[src/rtl/vga_pattern_gen_module.sv]
// VGA test-pattern generator: colour bars, grey ramp, checkerboard and a bouncing box, with frame-aligned mode switching.
// Optional full-white one-pixel border when VGA_PATGEN_BORDER_EN is defined.
module vga_pattern_gen_module #(
  parameter int H_ACTIVE   = 800,
  parameter int V_ACTIVE   = 600,
  parameter int R_W        = 5,
  parameter int G_W        = 6,
  parameter int B_W        = 5,
  parameter int BAR_COUNT  = 8,
  parameter int GRAD_SHIFT = 2,
  parameter int CHECK_LOG2 = 5,
  parameter int BOX_SIZE   = 64
) (
  input  logic           CLK,
  input  logic           RST,
  input  logic           Ready_Sig,
  input  logic [10:0]    Column_Addr_Sig,
  input  logic [9:0]     Row_Addr_Sig,
  input  logic [1:0]     Mode_Sel,
  input  logic           Mode_Load,
  output logic [R_W-1:0] Red_Sig,
  output logic [G_W-1:0] Green_Sig,
  output logic [B_W-1:0] Blue_Sig,
  output logic           Valid_Sig,
  output logic           Frame_Tick,
  output logic [1:0]     Mode_Cur
);

  typedef enum logic [1:0] {
    MODE_BARS  = 2'd0,
    MODE_RAMP  = 2'd1,
    MODE_CHECK = 2'd2,
    MODE_BOX   = 2'd3
  } mode_t;

  localparam logic [11:0] H_ACT_W  = 12'(H_ACTIVE);
  localparam logic [10:0] V_ACT_W  = 11'(V_ACTIVE);
  localparam logic [10:0] H_LAST   = 11'(H_ACTIVE - 1);
  localparam logic [9:0]  V_LAST   = 10'(V_ACTIVE - 1);
  localparam logic [10:0] BAR_W    = 11'(H_ACTIVE / BAR_COUNT);
  localparam logic [10:0] BAR_MAX  = 11'(BAR_COUNT - 1);
  localparam logic [10:0] X_MAX    = 11'(H_ACTIVE - BOX_SIZE);
  localparam logic [9:0]  Y_MAX    = 10'(V_ACTIVE - BOX_SIZE);
  localparam logic [11:0] BOX_X_SZ = 12'(BOX_SIZE);
  localparam logic [10:0] BOX_Y_SZ = 11'(BOX_SIZE);

  mode_t           r_mode_pend;
  mode_t           r_mode_act;
  logic [10:0]     r_box_x;
  logic [9:0]      r_box_y;
  logic            r_dir_x;
  logic            r_dir_y;
  logic [R_W-1:0]  r_red;
  logic [G_W-1:0]  r_green;
  logic [B_W-1:0]  r_blue;
  logic            r_valid;
  logic            r_tick;

  logic            w_in_range;
  logic            w_fe;
  logic [10:0]     w_bar_q;
  logic [2:0]      w_bar_k;
  logic [R_W-1:0]  w_ramp_r;
  logic [G_W-1:0]  w_ramp_g;
  logic [B_W-1:0]  w_ramp_b;
  logic            w_check;
  logic [11:0]     w_box_x_end;
  logic [10:0]     w_box_y_end;
  logic            w_in_box;
  logic            w_border;
  logic [R_W-1:0]  w_pix_r;
  logic [G_W-1:0]  w_pix_g;
  logic [B_W-1:0]  w_pix_b;

  assign w_in_range = Ready_Sig
                   && ({1'b0, Column_Addr_Sig} < H_ACT_W)
                   && ({1'b0, Row_Addr_Sig} < V_ACT_W);
  assign w_fe = w_in_range && (Column_Addr_Sig == H_LAST) && (Row_Addr_Sig == V_LAST);

  // Bars past the last full-width bar clamp to the final bar index.
  assign w_bar_q = Column_Addr_Sig / BAR_W;
  assign w_bar_k = (w_bar_q > BAR_MAX) ? 3'(BAR_MAX) : 3'(w_bar_q);

  assign w_ramp_r = R_W'(Column_Addr_Sig >> GRAD_SHIFT);
  assign w_ramp_b = B_W'(Column_Addr_Sig >> GRAD_SHIFT);
  assign w_ramp_g = G_W'(Column_Addr_Sig >> (GRAD_SHIFT - 1));

  assign w_check = Column_Addr_Sig[CHECK_LOG2] ^ Row_Addr_Sig[CHECK_LOG2];

  // Box extents carry one extra bit so the far edge never wraps.
  assign w_box_x_end = {1'b0, r_box_x} + BOX_X_SZ;
  assign w_box_y_end = {1'b0, r_box_y} + BOX_Y_SZ;
  assign w_in_box = (Column_Addr_Sig >= r_box_x)
                 && ({1'b0, Column_Addr_Sig} < w_box_x_end)
                 && (Row_Addr_Sig >= r_box_y)
                 && ({1'b0, Row_Addr_Sig} < w_box_y_end);

`ifdef VGA_PATGEN_BORDER_EN
  assign w_border = (Column_Addr_Sig == 11'd0) || (Column_Addr_Sig == H_LAST)
                 || (Row_Addr_Sig == 10'd0) || (Row_Addr_Sig == V_LAST);
`else
  assign w_border = 1'b0;
`endif

  always_comb begin
    w_pix_r = '0;
    w_pix_g = '0;
    w_pix_b = '0;
    if (w_in_range) begin
      case (r_mode_act)
        MODE_BARS: begin
          w_pix_r = {R_W{~w_bar_k[1]}};
          w_pix_g = {G_W{~w_bar_k[2]}};
          w_pix_b = {B_W{~w_bar_k[0]}};
        end
        MODE_RAMP: begin
          w_pix_r = w_ramp_r;
          w_pix_g = w_ramp_g;
          w_pix_b = w_ramp_b;
        end
        MODE_CHECK: begin
          w_pix_r = {R_W{w_check}};
          w_pix_g = {G_W{w_check}};
          w_pix_b = {B_W{w_check}};
        end
        default: begin
          w_pix_r = {R_W{w_in_box}};
          w_pix_g = {G_W{w_in_box}};
          w_pix_b = '1;
        end
      endcase
      if (w_border) begin
        w_pix_r = '1;
        w_pix_g = '1;
        w_pix_b = '1;
      end
    end
  end

  // A load coinciding with frame end bypasses the pending register.
  always_ff @(posedge CLK or posedge RST) begin
    if (RST) begin
      r_mode_pend <= MODE_BARS;
      r_mode_act  <= MODE_BARS;
    end else begin
      if (Mode_Load)
        r_mode_pend <= mode_t'(Mode_Sel);
      if (w_fe)
        r_mode_act <= Mode_Load ? mode_t'(Mode_Sel) : r_mode_pend;
    end
  end

  always_ff @(posedge CLK or posedge RST) begin
    if (RST) begin
      r_box_x <= '0;
      r_dir_x <= 1'b1;
    end else if (w_fe) begin
      if (r_dir_x && (r_box_x == X_MAX)) begin
        r_dir_x <= 1'b0;
        r_box_x <= r_box_x - 11'd1;
      end else if (!r_dir_x && (r_box_x == 11'd0)) begin
        r_dir_x <= 1'b1;
        r_box_x <= 11'd1;
      end else if (r_dir_x) begin
        r_box_x <= r_box_x + 11'd1;
      end else begin
        r_box_x <= r_box_x - 11'd1;
      end
    end
  end

  always_ff @(posedge CLK or posedge RST) begin
    if (RST) begin
      r_box_y <= '0;
      r_dir_y <= 1'b1;
    end else if (w_fe) begin
      if (r_dir_y && (r_box_y == Y_MAX)) begin
        r_dir_y <= 1'b0;
        r_box_y <= r_box_y - 10'd1;
      end else if (!r_dir_y && (r_box_y == 10'd0)) begin
        r_dir_y <= 1'b1;
        r_box_y <= 10'd1;
      end else if (r_dir_y) begin
        r_box_y <= r_box_y + 10'd1;
      end else begin
        r_box_y <= r_box_y - 10'd1;
      end
    end
  end

  always_ff @(posedge CLK or posedge RST) begin
    if (RST) begin
      r_red   <= '0;
      r_green <= '0;
      r_blue  <= '0;
      r_valid <= 1'b0;
      r_tick  <= 1'b0;
    end else begin
      r_red   <= w_pix_r;
      r_green <= w_pix_g;
      r_blue  <= w_pix_b;
      r_valid <= w_in_range;
      r_tick  <= w_fe;
    end
  end

  assign Red_Sig    = r_red;
  assign Green_Sig  = r_green;
  assign Blue_Sig   = r_blue;
  assign Valid_Sig  = r_valid;
  assign Frame_Tick = r_tick;
  assign Mode_Cur   = r_mode_act;

endmodule

[config.mk]
export PLATFORM = ihp-sg13g2
export DESIGN_NAME = vga_pattern_gen_module
export DESIGN_NICKNAME = d
export VERILOG_FILES = /design/src/rtl/vga_pattern_gen_module.sv
export SDC_FILE = /design/constraint.sdc
export NUM_CORES = 1
export LEC_CHECK = 0
export ABC_AREA = 1
export BUFFER_PORTS_ARGS = -buffer_cell sg13g2_buf_2
export CAP_MARGIN = 20
export CORE_MARGIN = 20
export CORE_UTILIZATION = 50
export DETAILED_ROUTE_END_ITERATION = 7
export PLACE_DENSITY = 0.76
export SETUP_SLACK_MARGIN = 0.5
export SLEW_MARGIN = 20
export SYNTH_ARGS = -nofsm -noshare
export SYNTH_HDL_FRONTEND = slang
export SYNTH_SLANG_ARGS = --single-unit
[constraint.sdc]
create_clock -name CLK -period 2.84 [get_ports CLK]
set_clock_uncertainty 0.1 [all_clocks]
set_input_delay 0 -clock CLK [delete_from_list [all_inputs] [get_ports CLK]]
set_output_delay 0 -clock CLK [all_outputs]
set_load 0.1 [all_outputs]
==> results_dict.tcl, run 1 <==
set metrics [dict create \
    status "finished, final reports clean" \
    layout.nets 591 \
    relSlewSlack 0.823 \
    ir_drop_v 0.00286 \
    maxCapViolCount 0 \
    io_pins 47 \
    fillers 666 \
    drv_fanout 0 \
    synth_comb_area_leader "simple AND/OR/NAND/NOR gates" \
    core_um2 11500 \
    power.leakage_nw 325 \
    synth_xor_area_frac 0.0387 \
    hp-class "primary input to flip-flop" \
    drtAntennaViolNets 0 \
    cts_tree "done" \
    multi_input_area_um2 3250 \
    numCtsBuffers 9 \
    dieArea_um2 22400 \
    yosysSeqAreaShare 0.367 \
    htree_levels 3 \
    setup_ws_ns 0.653 \
    critPathLaunch "Column_Addr_Sig[10]" \
    vias 3487 \
    hold_viol 0 \
    area_growth_pct 12.7 \
    grt_util_all_layers 0.0761 \
    synthMuxAreaShare 0 \
    overflow 0 \
    synthesis.nets 520 \
    rr_worst_depth 13 \
    cts-root-buf "buf_4" \
    synth_area_per_cell_um2 12.2 \
    cp-end-kind "flip-flop" \
    wl_per_cell_um 21.9 \
    clkSinkCount 45 \
    worstPathArrival_ns 2.19 \
    fp-row-count 28 \
    gp_congestion 0.493 \
    worstHoldStart "Row_Addr_Sig[9]" \
    fmax_mhz 457 \
    regToRegSetupSlack_ns 0.88 \
    clk_path_buf_depth 2 \
    dp_hpwl_um 10200 \
    ys_seq_elements 45 \
    worstSetupStartpointType "primary input" \
    synthesis.instances 493 \
    dr.pass1.iters 4 \
    cp_max_fo 5 \
    rsz0062_at_grt "false" \
    fin_tns_setup_ns 0 \
    drv_slew 0 \
    pre_cts_ws_ns 0.690 \
    fin_crit_sh 0.770 \
    synth_cell_types 26 \
    holdWs_ns 0.0640 \
    ff_latch_area_um2 2200 \
    port_buffers 46 \
    routed_wl_um 12400 \
    dieHeight_um 150 \
    fin_util 0.587 \
    drtIter0Drc 254 \
    start_util 0.520 \
    n_antenna_cell 0 \
    worst_slew_pin_slew_ns 0.444 \
    post-synth-top-area-fraction 0.367 \
    tap_cells 0 \
    critPathKind "primary input to flip-flop" \
    synth-compound-area-share 0.165 \
    grt_max_degree 9 \
    clk_latency_ns 0.23 \
    clkSlewWorstSetupHoldPaths_ns 0.04 \
    via_per_inst 6.17 \
    r2r_start "r_box_x[2]$_DFFE_PP0P_" \
    r2r-end "Green_Sig[5]$_DFF_PP0_" \
    drc 0 \
    required_ns 2.84 \
    synth_top_area_cell "dfrbpq_1" \
    netlist_area_um2 6000 \
    die_w_um 150 \
    drive_gt1_frac 0.152 \
    synth_area_leaders "dfrbpq_1 37%, nand2_1 7.7%, nor2_1 7.7%, inv_1 7.2%, a21oi_1 5.9%" \
    finalSetupViolations 0 \
    grt_antenna_before_repair 0 \
    yosys.area_share.simple 0.336 \
    grt_pass1_vias 3229 \
    post-route-min-period_ns 2.19 \
    grt_first_pass_wirelength_um 19600 \
    pwr_density_cell_nw_per_um2 188 \
    yosys_warnings 1 \
    worstSetupEndpoint "Blue_Sig[0]$_DFF_PP0_" \
]
[worst min-delay path by stage]
stage,end,cells past startpoint
finish,Green_Sig[5]$_DFF_PP0_,5
global route,Green_Sig[5]$_DFF_PP0_,5
CTS,Green_Sig[5]$_DFF_PP0_,5
detailed placement,Green_Sig[0]$_DFF_PP0_,3
global placement,Green_Sig[0]$_DFF_PP0_,3
floorplan,Green_Sig[0]$_DFF_PP0_,2
[cell families after synthesis]
family | Yosys count
buffers and inverters | 94
flip-flops | 45
XOR/XNOR | 16
AND/OR/NAND/NOR | 238
AO/OA/AOI/OAI | 100
[flip-flops by register name (all words and copies together), names as in the netlist]
signal and cells:
r_dir_x 1, r_mode_pend 2, r_dir_y 1, Valid_Sig 1, r_box_y 10, Frame_Tick 1, Green_Sig 6, Blue_Sig 5
Red_Sig 5, Mode_Cur 2, r_box_x 11
[power by group]
part           switching (mW)  internal [mW]
Combinational           0.109         0.0627
Sequential            0.00129          0.841
Clock                   0.136          0.120
[Yosys cell counts]
| library cell | count |
|---|---|
| a21o_1 | 3 |
| a21oi_1 | 39 |
| a21oi_2 | 6 |
| a221oi_1 | 3 |
| a22oi_1 | 13 |
| and2_1 | 2 |
| and3_1 | 4 |
| buf_1 | 12 |
| buf_8 | 1 |
| dfrbpq_1 | 45 |
| inv_1 | 79 |
| inv_2 | 2 |
| nand2_1 | 64 |
| nand2_2 | 18 |
| nand2b_1 | 12 |
| nand3_1 | 24 |
| nand3b_1 | 2 |
| nand4_1 | 8 |
| nor2_1 | 64 |
| nor2_2 | 2 |
| nor2b_1 | 5 |
| nor2b_2 | 1 |
| nor3_1 | 23 |
| nor4_1 | 9 |
| o21ai_1 | 36 |
| xnor2_1 | 16 |
[final cells by class]
| cell class | instances | area share |
|---|---|---|
| sequential | 45 | 0.326 |
| inverter | 81 | 0.0657 |
| multi-input combinational | 354 | 0.480 |
| clock buffer | 9 | 0.0193 |
| timing repair buffer | 73 | 0.106 |
| clock inverter | 3 | 0.00241 |
[repair_timing]
| item | CTS | global route |
|---|---|---|
| setup buffers | 0 | 4 |
| hold endpoints to repair | 12 | 0 |
| hold buffers | 11 | 0 |
| setup endpoints to repair | 0 | 7 |
| resized for setup | 0 | 1 |
[worst max-delay path, stage by stage]
cell,delay [ns]
dlygate4sd3_1,0.35
buf_2,0.11
nand2_2,0.07
inv_2,0.04
nand3_1,0.13
nand2_2,0.10
nor2b_2,0.05
nand2_2,0.04
inv_1,0.05
a21oi_2,0.09
xnor2_1,0.12
nand3_1,0.13
nand2_2,0.10
nand2_1,0.09
nor2b_1,0.08
o21ai_1,0.10
nor3_1,0.10
nand3_1,0.11
nand2_2,0.06
nand2_2,0.05
nand2_2,0.03
nand2_2,0.10
a21oi_2,0.08
[metrics by stage]
| step | total power [mW] | cells | instance area [µm²] |
|---|---|---|---|
| after floorplan | 0.965 | 493 | 6000 |
| after global placement | 1.01 | 538 | 6400 |
| after detailed placement | 1.01 | 538 | 6400 |
| after CTS | 1.27 | 561 | 6720 |
| after global routing | 1.31 | 565 | 6760 |
| final | 1.27 | 565 | 6760 |
[layout by cell type (no fill, tap or decap)]
cell type and instances:
inv_1 82, nand2_1 64, nor2_1 64, buf_2 46, dfrbpq_1 45, a21oi_1 38
o21ai_1 36, nand3_1 24, nor3_1 23, nand2_2 18, xnor2_1 16, buf_1 15
a22oi_1 13, nand2b_1 12, dlygate4sd3_1 11, buf_4 10, nor4_1 9, nand4_1 8
a21oi_2 7, nor2b_1 5, and3_1 4, a221oi_1 3, a21o_1 3, nor2_2 2
nand3b_1 2, and2_1 2, inv_2 2, nor2b_2 1
[per-layer routing]
layer	up-vias	track usage	wire (µm)
Metal1	1794	-	-
Metal2	1581	0.195	6260
Metal3	110	0.119	5560
Metal4	2	0	552
Metal5	-	0	1
Note: power is estimated with default switching activity, not from simulation.
==> inputs of run 2 (changes only) <==
==> constraint.sdc (replaced) <==
create_clock -name CLK -period 2.1 [get_ports CLK]
set_clock_uncertainty 0.1 [all_clocks]
set_input_delay 0 -clock CLK [delete_from_list [all_inputs] [get_ports CLK]]
set_output_delay 0 -clock CLK [all_outputs]
set_load 0.1 [all_outputs]
==> run 2 against run 1 <==
  * Sequential share of layout area down 3.3 points
  * Largest cell class unchanged
  * Flip-flop and latch count unchanged
  * Worst setup slack worse by 0.37 ns
  * First-iteration DRC count up 17%
  * Sequential power up 35%
  * Clock power up 39%
  * Clock-buffer cell count unchanged
  * Via count up 8.8%
  * Non-clock buffer count up 65
  * Register-to-register slack worse by 0.55 ns
==> results_dict.tcl, run 2 (synthesized netlist as in run 1, its figures left out) <==
set metrics [dict create \
    clk_latency_ns 0.23 \
    ir_drop_v 0.00300 \
    io_pins 47 \
    drv_slew 0 \
    largest_register_ffs 11 \
    dp_hpwl_um 10200 \
    post-route-min-period_ns 1.82 \
    gp_congestion 0.490 \
    critPathMaxStageDelay_ns 0.18 \
    busiest_layer "Metal2" \
    crit_family "simple AND/OR/NAND/NOR gates" \
    required_ns 2.10 \
    port_buffers 46 \
    regMostFlops "r_box_x" \
    r2r_start "r_box_y[2]$_DFFE_PP0P_" \
    fmax_mhz 550 \
    hold_viol 0 \
    start_util 0.520 \
    metal3_usage 0.120 \
    fp-row-count 28 \
    final_cells 630 \
    finalSetupViolations 0 \
    grt_util_all_layers 0.0844 \
    clk_path_buf_depth 2 \
    tap_cells 0 \
    grt_first_pass_wirelength_um 21500 \
    cp_max_fo 6 \
    vias 3794 \
    rr_worst_depth 15 \
    htree_levels 3 \
    fin_crit_sh 0.865 \
    drtAntennaViolNets 0 \
    layout.nets 656 \
    drtIter0Drc 297 \
    critPathMostFrequentCell "nand2_2" \
    cp_num_buf_inv 3 \
    worstSetupEndpoint "Blue_Sig[4]$_DFF_PP0_" \
    area_growth_pct 25.8 \
    routed_wl_um 14000 \
    regToRegSetupSlack_ns 0.33 \
    dr.pass1.iters 5 \
    cp-end-kind "flip-flop" \
    slowest_stage "o21ai_1" \
    path_cells "buf_8 -> nand2_2 -> inv_2 -> nand3_1 -> a21oi_2 -> nand2_2 -> nand2_2 -> nand2_2 -> nand2_2 -> nand3_1 -> nand3_1 -> nand2_2 -> nand2_2 -> nor2b_2 -> o21ai_1 -> buf_2 -> nand2_2 -> nand2_2 -> nand2_2 -> nand2_2 -> nand2_2 -> nand2_2 -> nand2_2 -> a21oi_2" \
    r2r-end "Green_Sig[0]$_DFF_PP0_" \
    clkSlewWorstSetupHoldPaths_ns 0.05 \
    relSlewSlack 0.878 \
    layout_common_cells "74 x inv_1, 69 x buf_1, 57 x nor2_1" \
    maxCapViolCount 0 \
    worstPathArrival_ns 1.82 \
    pwr_density_cell_nw_per_um2 236 \
    status "finished, final reports clean" \
    grt_antenna_before_repair 0 \
    finalPower_mw 1.78 \
    drc 0 \
    worstSetupStartpointType "primary input" \
    cts-root-buf "buf_4" \
    grt_use_metal4 0.00567 \
    drive_gt1_frac 0.221 \
    rsz0062_at_grt "true" \
    dieArea_um2 22400 \
    die_w_um 150 \
    n_antenna_cell 0 \
    worst_slew_pin_slew_ns 0.306 \
    numCtsBuffers 9 \
    critPathKind "primary input to flip-flop" \
    grt_pass1_vias 3511 \
    grt_max_degree 9 \
    metal4_length_um 1080 \
    critPathLaunch "Column_Addr_Sig[9]" \
    wl_per_cell_um 22.2 \
    power.leakage_nw 291 \
    wl_metal2_um 7240 \
    via_per_inst 6.02 \
    hp-class "primary input to flip-flop" \
    drv_fanout 0 \
    dieHeight_um 150 \
    clkSinkCount 45 \
    wl_metal3_um 5680 \
    final_common_cell "inv_1" \
    core_um2 11500 \
    crit_cells 24 \
    metal2_usage 0.226 \
    cts_tree "done" \
    placed_cells 546 \
    overflow 0 \
]
[run 2: timing repair]
action	CTS	global route
setup buffers	46	16
hold buffers	10	0
gates resized for setup	42	20
hold endpoints to repair	11	0
setup endpoints to repair	25	32
pin swaps	28	28
[run 2: per-layer routing]
layer / up-vias / share of wire
Metal1: 1927 / -
Metal2: 1667 / 0.52
Metal3: 198 / 0.41
Metal4: 2 / 0.077
Metal5: - / 0.00021
[run 2: cell type report]
class | instances | area, µm²
clock inverter | 3 | 16.3
sequential | 45 | 2210
clock buffer | 9 | 131
inverter | 81 | 463
timing repair buffer | 138 | 1340
fill | 610 | 3980
multi-input combinational | 354 | 3390
[run 2: stage by stage]
step / hold slack (ns) / util / area, µm² / setup WS [ns] / TNS, ns
4_1_cts: 0.0669 / 0.639 / 7370 / 0.352 / 0
6_report: 0.0545 / 0.655 / 7550 / 0.283 / 0
2_1_floorplan: 0.0145 / - / 6000 / 0.336 / 0
3_5_place_dp: 0.108 / 0.560 / 6450 / -0.0129 / -0.0426
3_3_place_gp: 0.111 / 0.560 / 6450 / 0.148 / 0
5_1_grt: 0.0515 / 0.655 / 7550 / 0.151 / 0
[run 2: worst min path at each step]
stage / start / endpoint / slack, ns / cells after the start
floorplan: Column_Addr_Sig[1] / Green_Sig[0]$_DFF_PP0_ / 0.01 / 2
detailed placement: Ready_Sig / Valid_Sig$_DFF_PP0_ / 0.11 / 3
CTS: Column_Addr_Sig[10] / Red_Sig[2]$_DFF_PP0_ / 0.07 / 5
global route: Column_Addr_Sig[10] / Red_Sig[2]$_DFF_PP0_ / 0.05 / 5
global placement: Ready_Sig / Valid_Sig$_DFF_PP0_ / 0.11 / 3
finish: Column_Addr_Sig[10] / Red_Sig[2]$_DFF_PP0_ / 0.05 / 5
[run 2: worst min-delay path, delay by kind of cell]
kind,cells,cell delay (ns)
buffers and inverters,2,0.19
AO/OA/AOI/OAI,2,0.09
AND/OR/NAND/NOR,1,0.07
[run 2: power by group]
group	total, mW	switching, mW	internal, mW
sequential	1.14	0.00170	1.14
clock	0.357	0.195	0.162
combinational	0.285	0.167	0.117
total	1.78	0.364	1.42
